--- config.mk ---
export PLATFORM = ihp-sg13g2
export DESIGN_NAME = amber128_uart_rx
export DESIGN_NICKNAME = d
export VERILOG_FILES = /design/src/rtl/amber128_uart_rx_pkg.sv /design/src/rtl/amber128_uart_rx_if.sv /design/src/rtl/amber128_sync2.sv /design/src/rtl/amber128_uart_rx_core.sv /design/src/rtl/amber128_uart_rx.sv
export SDC_FILE = /design/constraint.sdc
export NUM_CORES = 1
export LEC_CHECK = 0
export BUFFER_PORTS_ARGS = -buffer_cell sg13g2_buf_4
export CORE_MARGIN = 20
export CORE_UTILIZATION = 54
export DETAILED_ROUTE_END_ITERATION = 10
export HOLD_SLACK_MARGIN = 0.12
export PLACE_DENSITY = 0.75
export REMOVE_ABC_BUFFERS = 1
export SLEW_MARGIN = 20
export SYNTH_ARGS = -nofsm -noshare
export SYNTH_HDL_FRONTEND = slang
export SYNTH_SLANG_ARGS = --single-unit
--- constraint.sdc ---
create_clock -name clk_i -period 2.15 [get_ports clk_i]
set_input_delay 0.5375 -clock clk_i [delete_from_list [all_inputs] [get_ports clk_i]]
set_output_delay 0.5375 -clock clk_i [all_outputs]
set_load 0.005 [all_outputs]
--- src/rtl/amber128_uart_rx_pkg.sv ---
// rtl/amber128_uart_rx_pkg.sv - shared UART types and baud-rate helper for the amber128 RX/TX pair
package amber128_uart_pkg;

    typedef enum logic [2:0] {
        IDLE,
        START,
        DATA,
        STOP,
        BREAK
    } rx_state_e;

    // Round-to-nearest clocks per bit; the transmitter uses the same derivation.
    function automatic int clks_per_bit(input int clock_freq_hz, input int baud_rate);
        return (clock_freq_hz + baud_rate / 2) / baud_rate;
    endfunction

endpackage

--- src/rtl/amber128_uart_rx_if.sv ---
// rtl/amber128_uart_rx_if.sv - received-byte stream plus error pulses
interface amber128_uart_rx_if;
    logic [7:0] tdata;
    logic       tvalid;
    logic       tready;
    logic       frame_err;
    logic       overrun;

    modport master (output tdata, output tvalid, output frame_err, output overrun, input tready);
    modport slave  (input tdata, input tvalid, input frame_err, input overrun, output tready);
endinterface

--- src/rtl/amber128_sync2.sv ---
// rtl/amber128_sync2.sv - generic two-flop synchroniser, synchronous active-high reset
module amber128_sync2 #(
    parameter logic RESET_VAL = 1'b1
) (
    input  logic clk_i,
    input  logic rst_i,
    input  logic d_i,
    output logic q_o
);
    logic meta_q;
    logic sync_q;

    always_ff @(posedge clk_i) begin
        if (rst_i) begin
            meta_q <= RESET_VAL;
            sync_q <= RESET_VAL;
        end else begin
            meta_q <= d_i;
            sync_q <= meta_q;
        end
    end

    assign q_o = sync_q;
endmodule

--- src/rtl/amber128_uart_rx_core.sv ---
// rtl/amber128_uart_rx_core.sv - 8N1 receive FSM and one-entry holding register
// Optional AMBER128_UART_RX_MAJORITY_EN: 2-of-3 majority vote at every sample point.
module amber128_uart_rx_core
    import amber128_uart_pkg::*;
#(
    parameter int CLOCK_FREQ_HZ = 27_000_000,
    parameter int BAUD_RATE     = 115_200
) (
    input  logic                 clk_i,
    input  logic                 rst_i,
    input  logic                 rx_i,
    amber128_uart_rx_if.master   rx_if
);
    localparam int CLKS_PER_BIT = clks_per_bit(CLOCK_FREQ_HZ, BAUD_RATE);
    localparam int HALF_BIT     = CLKS_PER_BIT / 2;
    localparam int CNT_W        = (CLKS_PER_BIT > 2) ? $clog2(CLKS_PER_BIT) : 1;
    localparam logic [CNT_W-1:0] HALF_LOAD = CNT_W'(HALF_BIT - 1);
    localparam logic [CNT_W-1:0] BIT_LOAD  = CNT_W'(CLKS_PER_BIT - 1);

    if (CLKS_PER_BIT < 2) begin : g_cpb_check
        $fatal(1, "amber128_uart_rx: CLKS_PER_BIT must be at least 2");
    end

    logic rx_s;
    logic sample_d;

    amber128_sync2 #(.RESET_VAL(1'b1)) u_sync (
        .clk_i (clk_i),
        .rst_i (rst_i),
        .d_i   (rx_i),
        .q_o   (rx_s)
    );

`ifdef AMBER128_UART_RX_MAJORITY_EN
    if (CLKS_PER_BIT < 4) begin : g_maj_check
        $fatal(1, "amber128_uart_rx: majority sampling needs CLKS_PER_BIT >= 4");
    end

    // Two previous samples plus the live one form the three-sample vote window.
    logic [1:0] hist_q;

    always_ff @(posedge clk_i) begin
        if (rst_i) begin
            hist_q <= 2'b11;
        end else begin
            hist_q <= {hist_q[0], rx_s};
        end
    end

    assign sample_d = (rx_s & hist_q[0]) | (rx_s & hist_q[1]) | (hist_q[0] & hist_q[1]);
`else
    assign sample_d = rx_s;
`endif

    rx_state_e        state_q;
    logic [CNT_W-1:0] cnt_q;
    logic [2:0]       bit_idx_q;
    logic [7:0]       shift_q;
    logic [7:0]       data_q;
    logic             valid_q;
    logic             frame_err_q;
    logic             overrun_q;

    always_ff @(posedge clk_i) begin
        if (rst_i) begin
            state_q     <= IDLE;
            cnt_q       <= '0;
            bit_idx_q   <= '0;
            shift_q     <= '0;
            data_q      <= '0;
            valid_q     <= 1'b0;
            frame_err_q <= 1'b0;
            overrun_q   <= 1'b0;
        end else begin
            frame_err_q <= 1'b0;
            overrun_q   <= 1'b0;
            if (valid_q && rx_if.tready) begin
                valid_q <= 1'b0;
            end
            case (state_q)
                IDLE: begin
                    if (!rx_s) begin
                        cnt_q   <= HALF_LOAD;
                        state_q <= START;
                    end
                end
                START: begin
                    if (cnt_q != '0) begin
                        cnt_q <= cnt_q - CNT_W'(1);
                    end else if (!sample_d) begin
                        cnt_q     <= BIT_LOAD;
                        bit_idx_q <= '0;
                        state_q   <= DATA;
                    end else begin
                        state_q <= IDLE;
                    end
                end
                DATA: begin
                    if (cnt_q != '0) begin
                        cnt_q <= cnt_q - CNT_W'(1);
                    end else begin
                        shift_q <= {sample_d, shift_q[7:1]};
                        cnt_q   <= BIT_LOAD;
                        if (bit_idx_q == 3'd7) begin
                            state_q <= STOP;
                        end else begin
                            bit_idx_q <= bit_idx_q + 3'd1;
                        end
                    end
                end
                STOP: begin
                    if (cnt_q != '0) begin
                        cnt_q <= cnt_q - CNT_W'(1);
                    end else if (sample_d) begin
                        // Back to IDLE at mid-stop so the next start edge is caught early.
                        state_q <= IDLE;
                        if (!valid_q || rx_if.tready) begin
                            data_q  <= shift_q;
                            valid_q <= 1'b1;
                        end else begin
                            overrun_q <= 1'b1;
                        end
                    end else begin
                        frame_err_q <= 1'b1;
                        state_q     <= BREAK;
                    end
                end
                BREAK: begin
                    if (rx_s) begin
                        state_q <= IDLE;
                    end
                end
                default: state_q <= IDLE;
            endcase
        end
    end

    assign rx_if.tdata     = data_q;
    assign rx_if.tvalid    = valid_q;
    assign rx_if.frame_err = frame_err_q;
    assign rx_if.overrun   = overrun_q;
endmodule

--- src/rtl/amber128_uart_rx.sv ---
// rtl/amber128_uart_rx.sv - amber128 8N1 UART receiver top
// Optional AMBER128_UART_RX_MAJORITY_EN: 2-of-3 majority vote at every sample point.
module amber128_uart_rx
    import amber128_uart_pkg::*;
#(
    parameter int CLOCK_FREQ_HZ = 27_000_000,
    parameter int BAUD_RATE     = 115_200
) (
    input  logic       clk_i,
    input  logic       rst_i,
    input  logic       rx_i,
    output logic [7:0] data_o,
    output logic       valid_o,
    input  logic       ready_i,
    output logic       frame_err_o,
    output logic       overrun_o
);
    amber128_uart_rx_if u_if ();

    amber128_uart_rx_core #(
        .CLOCK_FREQ_HZ (CLOCK_FREQ_HZ),
        .BAUD_RATE     (BAUD_RATE)
    ) u_core (
        .clk_i (clk_i),
        .rst_i (rst_i),
        .rx_i  (rx_i),
        .rx_if (u_if.master)
    );

    assign u_if.tready = ready_i;
    assign data_o      = u_if.tdata;
    assign valid_o     = u_if.tvalid;
    assign frame_err_o = u_if.frame_err;
    assign overrun_o   = u_if.overrun;
endmodule
# [Word level (Yosys, flattened, before mapping)]
# Cells that the tools add are included.
[totals] regBits=35 out_inout_bits=11 elab_cells=71 inputBits=4
[op_classes] n_mux=27 n_reduce_logical=14 bitwise=3 n_eq_ne=15 n_addsub=2
[ops] operator="$mux 8" count=5
[ops] operator="$mux 3" count=11
[ops] operator="$pmux 8 s4" count=1
[ops] operator="$pmux 3 s5" count=1
[ops] operator="$ne 2x2->1 const B" count=7
[ops] operator="$reduce_and 4->1" count=2
[ops] operator="$reduce_bool 8->1" count=1
[ops] operator="$sub 8x1->8 const B" count=1
[ops] operator="$mux 1" count=7
[ops] operator="$eq 3x2->1 const B" count=2
[ops] operator="$eq 3x3->1 const B" count=2
[ops] operator="$pmux 3 s2" count=1
[ops] operator="$reduce_and 6->1" count=1
[ops] operator="$reduce_and 5->1" count=1
[ops] operator="$ne 2x1->1 const B" count=2
[ops] operator="$reduce_bool 4->1" count=1
[ops] operator="$reduce_or 4->1" count=1
[ops] operator="$add 3x1->3 const B" count=1
[ops] operator="$eq 3x1->1 const B" count=1
[ops] operator="$logic_not 3->1" count=1
[ops] operator="$ne 3x2->1 const B" count=1
[ops] operator="$not 1->1" count=3
[ops] operator="$reduce_or 3->1" count=1
[ops] operator="$mux 2" count=1
[ops] operator="5 further kinds" count=5

# [Depth between registers and ports, before layout]
# Gate-level depths: netlist of run 1.
[logic_depth] word_depth=6 ltp_mapped=7 mapped_depth_nobuf=5

# [Modules after synthesis]
# Synthesis of run 1 repeated with hierarchy kept, for this count alone.
[hier_totals] cells_unflattened=182 area_unflattened_um2=3133.4
[modules_own_cells] module="amber128_uart_rx_core" instances=1 cells_each=177 area_each_um2=3010.0 seq_area_each_um2=1616.6
[modules_own_cells] module="amber128_sync2" instances=1 cells_each=5 area_each_um2=123.4 seq_area_each_um2=98.0

# [Worst setup path before layout of run 1]
# No wires, ideal clock.
[synth_path] path_type="in2reg" startpoint="in ready_i" endpoint="reg u_core.data_q[1] (netlist: u_core.rx_if.tdata[1])" t_arrival_ps=990 setup_slack_ps=1034 path_buffers=1 setup_time_ps=126 path_stages=5 t_required_ps=2024 cell_sequence="nand2b_1 > and4_1 > buf_8 > nand2_2 > a21oi_2"
[synth_between] elab_chain_cells=2
[synth_rtl] item="start: declaration" line="amber128_uart_rx.sv:14" source="input logic ready_i,"
[synth_rtl] item="$logic_or 1x1->1" line="amber128_uart_rx_core.sv:117" source="if (!valid_q || rx_if.tready) begin"
[synth_rtl] item="$reduce_and 4->1 (no line)"
[synth_rtl] item="end signal: assignment" line="amber128_uart_rx_core.sv:118" source="data_q <= shift_q;"
[synth_rtl] item="end: declaration" line="amber128_uart_rx_core.sv:59" source="logic [7:0] data_q;"
# Every way passes these cells.
# A chain may end at the register's enable or synchronous reset.

# [Worst setup path after layout of run 1]
[layout_path] startpoint="reg u_core.cnt_q[0]" endpoint="reg u_core.cnt_q[3]"
[layout_between] elab_chain_cells=3 elab_cells_between_ends=9 classes_between="add/sub (1); eq/ne (2); mux (4); reduce/logical (2)"
[layout_rtl] item="start: declaration" line="amber128_uart_rx_core.sv:56" source="logic [CNT_W-1:0] cnt_q;"
[layout_rtl] item="start signal: assignment" line="amber128_uart_rx_core.sv:89" source="cnt_q <= cnt_q - CNT_W'(1);"
[layout_rtl] item="start signal: assignment" line="amber128_uart_rx_core.sv:100" source="cnt_q <= cnt_q - CNT_W'(1);"
[layout_rtl] item="start signal: assignment" line="amber128_uart_rx_core.sv:113" source="cnt_q <= cnt_q - CNT_W'(1);"
[layout_rtl] item="$sub 8x1->8 or $reduce_bool 8->1 (tied branches)"
[layout_rtl] item="$mux 8 (tied with other cells)" line="amber128_uart_rx_core.sv:112" source="if (cnt_q != '0) begin"
[layout_rtl] item="$pmux 8 s4 or $reduce_and 4->1 (tied branches)"
# Parallel ways exist; a longest one is shown, timed or not. The select of a mux whose other input is x is not followed.

==> results of run 1 <==
## critical path, cell delays in order (launching register included)
cell and delay (ps):
dfrbpq_1 230, nor3_2 210, nand3_1 360, o21ai_1 300
or4_2 160, a21oi_1 50
## final timing paths
path                                             end  slack (ps)  cells after the start
setup / recovery        u_core.cnt_q[3]$_SDFFE_PP0P_         720                      5
hold reg to reg   u_core.rx_if.tdata[1]$_SDFFE_PP0P_         300                      2
hold / removal    u_core.rx_if.tdata[1]$_SDFFE_PP0P_         300                      2
setup reg to reg        u_core.cnt_q[3]$_SDFFE_PP0P_         720                      5
## metal layers
layer   up-vias  GRT usage  wire (um)
Metal3       25    0.08575       2228
Metal2      621     0.1369       2618
Metal5        -          0         19
Metal1      779          -          -
Metal4        2          0         92
## logic make-up after synthesis
group / count (synthesis) / synth area share
buffers and inverters: 15 / 0.04394
other: 1 / 0.002225
flip-flops: 35 / 0.5256
AO/OA/AOI/OAI: 44 / 0.1413
multiplexers: 4 / 0.02280
AND/OR/NAND/NOR: 96 / 0.2642
## stage by stage
stage	util	setup slack (ps)	area [um2]	power (mW)
floorplan	-	940.2	3393	0.9827
global placement	0.6571	751.5	3647	1.010
detailed placement	0.6571	705.4	3647	1.015
CTS	0.6855	759.5	3805	1.323
global route	0.6855	640.4	3805	1.356
finish	0.6855	723.5	3805	1.314
## area by class of cell
| cell class | count | area (um2) |
|---|---|---|
| repair buffers | 21 | 254.0 |
| clock buffers | 9 | 130.6 |
| multi-input cells | 144 | 1397 |
| fillers | 284 | 1745 |
| flip-flops and latches | 35 | 1715 |
| clock inverters | 5 | 27.22 |
| tie cells | 35 | 254.0 |
| inverters | 5 | 27.22 |
## power breakdown
group / switching [mW] / internal, mW
logic: 0.0706 / 0.0306
registers: 0.0102 / 0.896
clock network: 0.147 / 0.160
total: 0.228 / 1.09
## state kept, by name (all words and copies together) (netlist names)
signal / cells
u_core.cnt_q: 8
u_core.u_sync.meta_q: 1
u_core.rx_if.frame_err: 1
u_core.rx_if.tvalid: 1
u_core.state_q: 3
u_core.rx_if.tdata: 8
u_core.rx_if.overrun: 1
u_core.u_sync.q_o: 1
u_core.bit_idx_q: 3
u_core.shift_q: 8
## layout by cell type, fill, tap and decap left out, drive strengths merged, types with 3 or more instances in the layout
cell and instances:
and2 3, a21o 3, o21ai 11, nand2 46, or2 3, nand3 9
tiehi 35, mux2 4, nor3 8, a21oi 29, buf 30, nand4 4
inv 10, dfrbpq 35, nor2 11
==> flow_summary.yaml, run 1 <==
critical_path:
  crit_path_end_kind: "flop"
  reg2reg_from: "u_core.cnt_q[0]$_SDFFE_PP0P_"
  setup.worst_path.start: "u_core.cnt_q[0]$_SDFFE_PP0P_"
  arrival_ps: 1530
  worstPathMaxFanout: 8
  cp.required_ps: 2250
  start_kind: "flop"
  path_class: "flop to flop"
clock_tree:
  clk_latency_ps: 220
  cts_setup_buffers: 0
  cts_num_sinks: 35
  post_cts_resized: 0
  clockBufferDepth: 2
  cts_tree: "done"
  clk_pin_slew_ps: 40
  htree_levels: 3
  cts_made_buffers: 9
  ctsHoldBuffers: 0
  cts_root_buf: "buf_4"
global_routing:
  grt_pass1_vias: 1472
  grt_max_degree: 9
  grt_usage: 0.05405
  grt_pass1_wl_um: 8373
  gr-total-overflow: 0
  antenna_found_initial: 0
detailed_routing:
  remaining_drc_errors: 0
  drt_iter0_markers: 80
  via_per_inst: 5.618
  drt-wirelength-per-cell_um: 19.52
  drt_pass1_iterations: 4
  via_count: 1427
  ant_nets: 0
  routed_wl_um: 4959
synthesis:
  synth_common_cells: "37 x nand2_1, 35 x dfrbpq_1, 20 x a21oi_1"
  synth_seq_area_share: 0.5256
  synth_cells: 195
  synth_most_common_cell: "nand2_1"
  avgSynthCellArea_um2: 16.73
  yosys.area.top_type: "dfrbpq_1"
  synthTopCellsByArea: "dfrbpq_1 53%, nand2_1 8.2%, a21oi_1 5.6%"
  ys_seq_elements: 35
  synth_cell_types: 32
  synth_flop_cell: "dfrbpq_1"
  yosysTopAreaCellShare: 0.5256
  ys_warn_count: 1
  syn_area_um2: 3262
finish:
  layout.nets: 255
  final_cells: 254
  diodes: 0
  drive_gt1_frac: 0.1811
  areaGrowthSynthToFinish_pct: 16.63
timing:
  max_freq_mhz: 701.0
  drv_fanout: 0
  min_period_ps: 1427
  hold_slack_ps: 302.4
  setup_tns_ps: 0
  rsz0062_at_grt: "false"
  finalClockSkew_ps: 3.408
  hold_viol: 0
  setup_viol_count_final: 0
  tightest_slew_ps: 446.2
  slew_headroom: 0.8220
  fin_crit_sh: 0.6635
  slew_violations: 0
floorplan:
  dieArea_um2: 13860
  die_x_um: 117.7
  core_area_um2: 5550
  initial_core_util: 0.5878
  num_rows: 19
  die_height_um: 117.7
  io_pins: 15
  taps: 0
job:
  cap_viol_max_count: 0
place:
  dp_cells: 240
  gp_routability_congestion: 0.4821
  portBuffers: 14
  hpwl_um: 3865
pwr:
  p_leak_nw: 124.4
  vdd_drop_max_v: 0.003409
  powerDensity_nw_per_um2: 345.5
min_path:
  hold_class: "flop to flop"
  hold_start: "u_core.rx_if.tdata[1]$_SDFFE_PP0P_"
outcome:
  status: "finished, final reports clean"
No activity file was read; power rests on OpenSTA's default activity.
==> inputs of run 2 (changes only) <==
- ABC_AREA: default -> 1
- CORE_UTILIZATION: 54 -> 53
- PLACE_DENSITY: 0.75 -> 0.77
- clock period: 2.15 -> 1.2 ns (I/O delays scaled with it)
==> flow_summary.yaml, run 2 <==
global_routing:
  grt_pass1_vias: 1653
  grt_use_metal3: 0.08899
  grt_pass1_wl_um: 9518
  top_usage_layer: "Metal2"
  grtUsagemetal4: 0
  grt_max_degree: 9
  gr-total-overflow: 0
  grt_usage: 0.06062
  antenna_found_initial: 0
  use_metal2: 0.1632
clock_tree:
  clk_latency_ps: 230
  cts_root_buf: "buf_4"
  cts_num_sinks: 35
  clk_pin_slew_ps: 40
  clockBufferDepth: 2
  cts_tree: "done"
  htree_levels: 3
  cts_made_buffers: 9
synthesis:
  synth_cell_types: 23
  syn_area_um2: 3291
  yosysTopAreaCellShare: 0.5209
  synth_seq_area_share: 0.5209
  synth_common_cells: "55 x nor2_1, 40 x nand2_1, 35 x dfrbpq_1"
  synth_most_common_cell: "nor2_1"
  synth_flop_cell: "dfrbpq_1"
  yosys.area.top_type: "dfrbpq_1"
  ys_seq_elements: 35
  avgSynthCellArea_um2: 14.07
  synthTopCellsByArea: "dfrbpq_1 52%, nor2_1 12%, nand2_1 8.8%"
  synth_cells: 234
  ys_warn_count: 1
floorplan:
  die_x_um: 118.8
  num_rows: 20
  dieArea_um2: 14110
  io_pins: 15
  core_area_um2: 5915
  die_height_um: 118.8
  initial_core_util: 0.5564
  taps: 0
detailed_routing:
  drt-wirelength-per-cell_um: 19.25
  remaining_drc_errors: 0
  drt_pass1_iterations: 4
  routed_wl_um: 6449
  via_per_inst: 5.281
  ant_nets: 0
  via_count: 1769
  drt_iter0_markers: 139
finish:
  layout_commonest_cell: "tiehi"
  most-common-layout-cells: "35 x tiehi, 33 x buf_1, 33 x dfrbpq_1"
  final_cells: 335
  fillers: 245
  design_area_um2: 4514
  drive_gt1_frac: 0.2836
  diodes: 0
  layout.nets: 336
  fin_util: 0.7632
  areaGrowthSynthToFinish_pct: 37.16
critical_path:
  reg2reg_from: "u_core.cnt_q[1]$_SDFFE_PP0P_"
  crit_path_end_kind: "flop"
  cp.required_ps: 1310
  worstPathMaxFanout: 8
  arrival_ps: 1370
  path_class: "flop to flop"
  rr_worst_depth: 10
  r2r_slack_ps: -60
  start_kind: "flop"
  reg2reg_to: "u_core.rx_if.tdata[7]$_SDFFE_PP0P_"
place:
  pre_cts_ws_ps: -23.01
  dp_cells: 298
  hpwl_um: 4167
  portBuffers: 14
  placed_area_um2: 3874
  gp_routability_congestion: 0.4541
timing:
  slew_violations: 0
  hold_slack_ps: 234.6
  rsz0062_at_grt: "true"
  setup_viol_count_final: 16
  finalClockSkew_ps: 5.702
  min_period_ps: 1259
  slew_headroom: 0.9025
  tightest_slew_ps: 244.5
  worst_slack_ps: -59.36
  setup_tns_ps: -456.0
  max_freq_mhz: 794.1
  drv_fanout: 0
  hold_viol: 0
  fin_crit_sh: 1.049
outcome:
  status: "complete, but fails checks"
  violations: "negative setup slack"
min_path:
  holdPathStages: 2
  whs_endpoint: "u_core.u_sync.meta_q$_SDFF_PP1_"
  hold_start: "rx_i"
  hold_class: "input port to flop"
pwr:
  vdd_drop_max_v: 0.008435
  powerDensity_nw_per_um2: 918.9
  total_power_mw: 4.148
  p_leak_nw: 119.5
job:
  cap_viol_max_count: 0
## run 2: changes by cell type after synthesis, moves of 4 or more
| cell | delta |
|---|---|
| o21ai_1 | -8 |
| nand3_1 | +13 |
| inv_1 | +20 |
| a21oi_2 | -9 |
| nor2_1 | +45 |
| nor3_1 | +4 |
| nand2_2 | -7 |
| a21oi_1 | -5 |
## run 2: final cells by class
cell class | instances | area, um2 | area share
multi-input cells | 167 | 1602 | 0.3549
tie cells | 35 | 254.0 | 0.05627
clock inverters | 5 | 27.22 | 0.006029
clock buffers | 9 | 130.6 | 0.02894
inverters | 26 | 156.0 | 0.03457
repair buffers | 58 | 626.0 | 0.1387
flip-flops and latches | 35 | 1718 | 0.3806
## run 2: repair_timing
action / CTS / global route
pin swaps: 2 / 20
setup endpoints to repair: 8 / 32
resized for setup: 6 / 60
cloned: 0 / 0
setup buffers: 0 / 29
hold buffers: 0 / 0
## run 2: worst max path at each step
| stage | from | to | slack, ps | cells after the start |
|---|---|---|---|---|
| floorplan | u_core.state_q[2]$_SDFFE_PP0P_ | u_core.rx_if.tdata[0]$_SDFFE_PP0P_ | -140 | 9 |
| global placement | u_core.cnt_q[0]$_SDFFE_PP0P_ | u_core.rx_if.tdata[3]$_SDFFE_PP0P_ | -20 | 8 |
| detailed placement | u_core.state_q[2]$_SDFFE_PP0P_ | u_core.rx_if.tdata[3]$_SDFFE_PP0P_ | -20 | 10 |
| CTS | u_core.cnt_q[1]$_SDFFE_PP0P_ | u_core.shift_q[1]$_SDFFE_PP0P_ | 3 | 9 |
| global route | u_core.cnt_q[1]$_SDFFE_PP0P_ | u_core.rx_if.tdata[7]$_SDFFE_PP0P_ | -120 | 10 |
| finish | u_core.cnt_q[1]$_SDFFE_PP0P_ | u_core.rx_if.tdata[7]$_SDFFE_PP0P_ | -60 | 10 |
## run 2: critical path, cell delays in order, from the launching register on
cell,delay [ps]
dfrbpq_2,210
buf_8,80
nor3_2,110
nand3_1,140
nor3_2,130
nand4_1,100
buf_2,130
buf_8,100
buf_1,70
nor2_2,50
nor2_2,30
## run 2: logic make-up after synthesis
group | synth area share
AND/OR/NAND/NOR | 0.3583
flip-flops | 0.5209
buffers and inverters | 0.05623
AO/OA/AOI/OAI | 0.05347
XOR/XNOR | 0.008820
other | 0.002205
## run 2: where the power goes
part           switching [mW]  internal, mW  total, mW
Sequential              0.133          1.87       2.00
Clock                   0.292         0.287      0.579
Combinational           0.852         0.717       1.57
## run 2: layer usage
metal / part of all wire / vias up / wire (um)
Metal5: 0 / - / 0
Metal4: 0.050 / 0 / 324
Metal2: 0.56 / 771 / 3640
Metal1: - / 934 / -
Metal3: 0.39 / 64 / 2484
==> inputs of run 3 (changes only) <==
- ABC_CLOCK_PERIOD_IN_PS: default -> 1200
- BUFFER_PORTS_ARGS: -buffer_cell sg13g2_buf_4 -> default
- CORE_UTILIZATION: 53 -> 54
- DONT_BUFFER_PORTS: default -> 1
- PLACE_DENSITY: 0.77 -> 0.75
- SYNTH_HIERARCHICAL: default -> 1
==> flow_summary.yaml, run 3 <==
pwr:
  vdd_drop_max_v: 0.009398
  powerDensity_nw_per_um2: 776.6
  clockPowerShare: 0.180
  p_switching_mw: 0.7526
  p_leak_nw: 120.4
  p_comb_frac: 0.257
  p_int_mw: 2.333
  switching_share: 0.2439
  pwr-share-seq: 0.563
place:
  hpwl_um: 3549
  gp_routability_congestion: 0.4720
  pre_cts_ws_ps: -75.92
  placed_area_um2: 3651
  portBuffers: 0
  dp_cells: 272
critical_path:
  crit_family: "simple AND/OR/NAND/NOR gates"
  start_kind: "flop"
  crit_top_cell: "nor2_1"
  crit_path_end_kind: "flop"
  cp.required_ps: 1310
  reg2reg_to: "u_core/cnt_q[1]$_SDFFE_PP0P_"
  arrival_ps: 1380
  path_class: "flop to flop"
  reg2reg_from: "u_core/cnt_q[1]$_SDFFE_PP0P_"
  crit_chain: "nor2_2, nand3_1, buf_1, nor3_2, buf_1, nand4_1, buf_2, nand2_1, nor2_1, nor2_1, nor2_1"
  critPathSlowestCell: "dfrbpq_2"
  r2r_slack_ps: -60
  slowest_delay_ps: 190
  path_buf_inv: 3
  worstPathMaxFanout: 6
  rr_worst_depth: 11
clock_tree:
  clk_latency_ps: 220
  clk_pin_slew_ps: 40
  cts_made_buffers: 9
  clockBufferDepth: 2
  htree_levels: 3
  cts_tree: "done"
  cts_root_buf: "buf_4"
  cts_num_sinks: 35
min_path:
  whs_endpoint: "u_core/cnt_q[5]$_SDFFE_PP0P_"
  hold_class: "input port to flop"
  holdPathStages: 1
  hold_start: "rst_i"
outcome:
  violations: "negative setup slack"
  status: "complete, but fails checks"
timing:
  slew_violations: 0
  fin_crit_sh: 1.053
  finalClockSkew_ps: 5.576
  worst_slack_ps: -63.57
  tightest_slew_ps: 260.8
  max_freq_mhz: 791.4
  setup_viol_count_final: 21
  rsz0062_at_grt: "true"
  drv_fanout: 0
  setup_tns_ps: -527.1
  min_period_ps: 1264
  slew_headroom: 0.8960
  hold_viol: 0
floorplan:
  initial_core_util: 0.5884
  die_height_um: 118.0
  taps: 0
  dieArea_um2: 13930
  die_x_um: 118.0
  io_pins: 15
  num_rows: 19
  core_area_um2: 5585
detailed_routing:
  remaining_drc_errors: 0
  routed-wl-metal3_um: 1969
  routed_wl_um: 5005
  drt-metal2-wl_um: 2879
  drt-wirelength-per-cell_um: 16.80
  via_count: 1484
  ant_nets: 0
  route.metal4.wl_um: 156
  via_per_inst: 4.980
  drt_pass1_iterations: 4
  drt_iter0_markers: 91
synthesis:
  ys_seq_elements: 35
  synth_flop_cell: "dfrbpq_1"
  synthTopCellsByArea: "dfrbpq_1 52%, a21oi_1 7.2%, nand2_1 6.4%"
  synth_most_common_cell: "dfrbpq_1"
  avgSynthCellArea_um2: 15.00
  yosys.area.top_type: "dfrbpq_1"
  synth_cells: 219
  yosysTopAreaCellShare: 0.5218
  ys_warn_count: 5
  synth_seq_area_share: 0.5218
  syn_area_um2: 3286
  synth_cell_types: 25
  synth_common_cells: "35 x dfrbpq_1, 29 x nand2_1, 26 x a21oi_1, 26 x nor2_1, 25 x inv_1"
job:
  cap_viol_max_count: 0
finish:
  final_cells: 298
  drive_gt1_frac: 0.1443
  layout.nets: 299
  layout_commonest_cell: "tiehi"
  diodes: 0
  most-common-layout-cells: "35 x tiehi, 34 x dfrbpq_1, 30 x inv_1"
  fin_util: 0.7115
  areaGrowthSynthToFinish_pct: 20.93
  design_area_um2: 3974
global_routing:
  grt_usage: 0.05082
  antenna_found_initial: 0
  grt_pass1_vias: 1481
  grt_max_degree: 15
  grt_pass1_wl_um: 7812
  gr-total-overflow: 0
-- run 3: worst register-to-register path, stage delays in order (launching register included) --
cell and delay (ps):
dfrbpq_2 190, nor2_2 60, nand3_1 100, buf_1 110, nor3_2 110, buf_1 110
nand4_1 120, buf_2 130, nand2_1 80, nor2_1 50, nor2_1 60, nor2_1 40
-- run 3: final cells by class --
class | instances | area, um2
fillers | 269 | 1611
multi-input cells | 147 | 1334
flip-flops and latches | 35 | 1716
inverters | 28 | 161.5
repair buffers | 39 | 350.2
tie cells | 35 | 254.0
clock inverters | 5 | 27.22
clock buffers | 9 | 130.6
-- run 3: what timing repair did --
action,4_1_cts,5_1_grt
hold endpoints to repair,0,4
setup endpoints to repair,20,32
hold buffers,0,2
setup buffers,5,5
pin swaps,0,4
cloned,0,0
resized for setup,5,6
-- run 3: cells by family (layout without fill, tap and decap cells) --
kind of cell,after synthesis,count (layout),share of synthesized area
xor gates and xnor gates,4,4,0.01767
and+or+nand+nor,106,106,0.2761
AOI/OAI and AO/OA,37,37,0.1033
other,2,35,0.004417
buffers and inverters,35,81,0.07675
DFF,35,35,0.5218
-- run 3: worst max-delay path by stage --
| stage | start | end | cells after the start |
|---|---|---|---|
| 2_1_floorplan | u_core/cnt_q[1]$_SDFFE_PP0P_ | u_core/rx_if.tdata[0]$_SDFFE_PP0P_ | 9 |
| 3_3_place_gp | u_core/cnt_q[1]$_SDFFE_PP0P_ | u_core/shift_q[5]$_SDFFE_PP0P_ | 11 |
| 3_5_place_dp | u_core/cnt_q[1]$_SDFFE_PP0P_ | u_core/shift_q[5]$_SDFFE_PP0P_ | 11 |
| 4_1_cts | u_core/cnt_q[1]$_SDFFE_PP0P_ | u_core/cnt_q[1]$_SDFFE_PP0P_ | 11 |
| 5_1_grt | u_core/cnt_q[1]$_SDFFE_PP0P_ | u_core/cnt_q[6]$_SDFFE_PP0P_ | 9 |
| 6_report | u_core/cnt_q[1]$_SDFFE_PP0P_ | u_core/cnt_q[1]$_SDFFE_PP0P_ | 11 |
-- run 3: per-layer routing --
| metal | part of all wire | vias to the layer above | track usage |
|---|---|---|---|
| Metal5 | 0 | - | 0 |
| Metal4 | 0.031 | 0 | 0 |
| Metal1 | - | 847 | - |
| Metal2 | 0.58 | 606 | 0.1314 |
| Metal3 | 0.39 | 31 | 0.07856 |
-- run 3: power groups by stage --
stage | Clock (mW) | Sequential [mW] | Combinational [mW]
after floorplan | 0 | 1.75 | 0.418
after global placement | 0 | 1.75 | 0.635
after detailed placement | 0 | 1.75 | 0.647
after CTS | 0.570 | 1.74 | 0.689
after global routing | 0.611 | 1.74 | 0.885
final | 0.555 | 1.74 | 0.793
-- run 3: through the flow --
step                power (mW)  hold slack, ps
detailed placement       2.401           266.6
global placement         2.386           260.6
floorplan                2.165           256.7
global route             3.240           119.4
finish                   3.086           127.5
CTS                      2.996           120.0
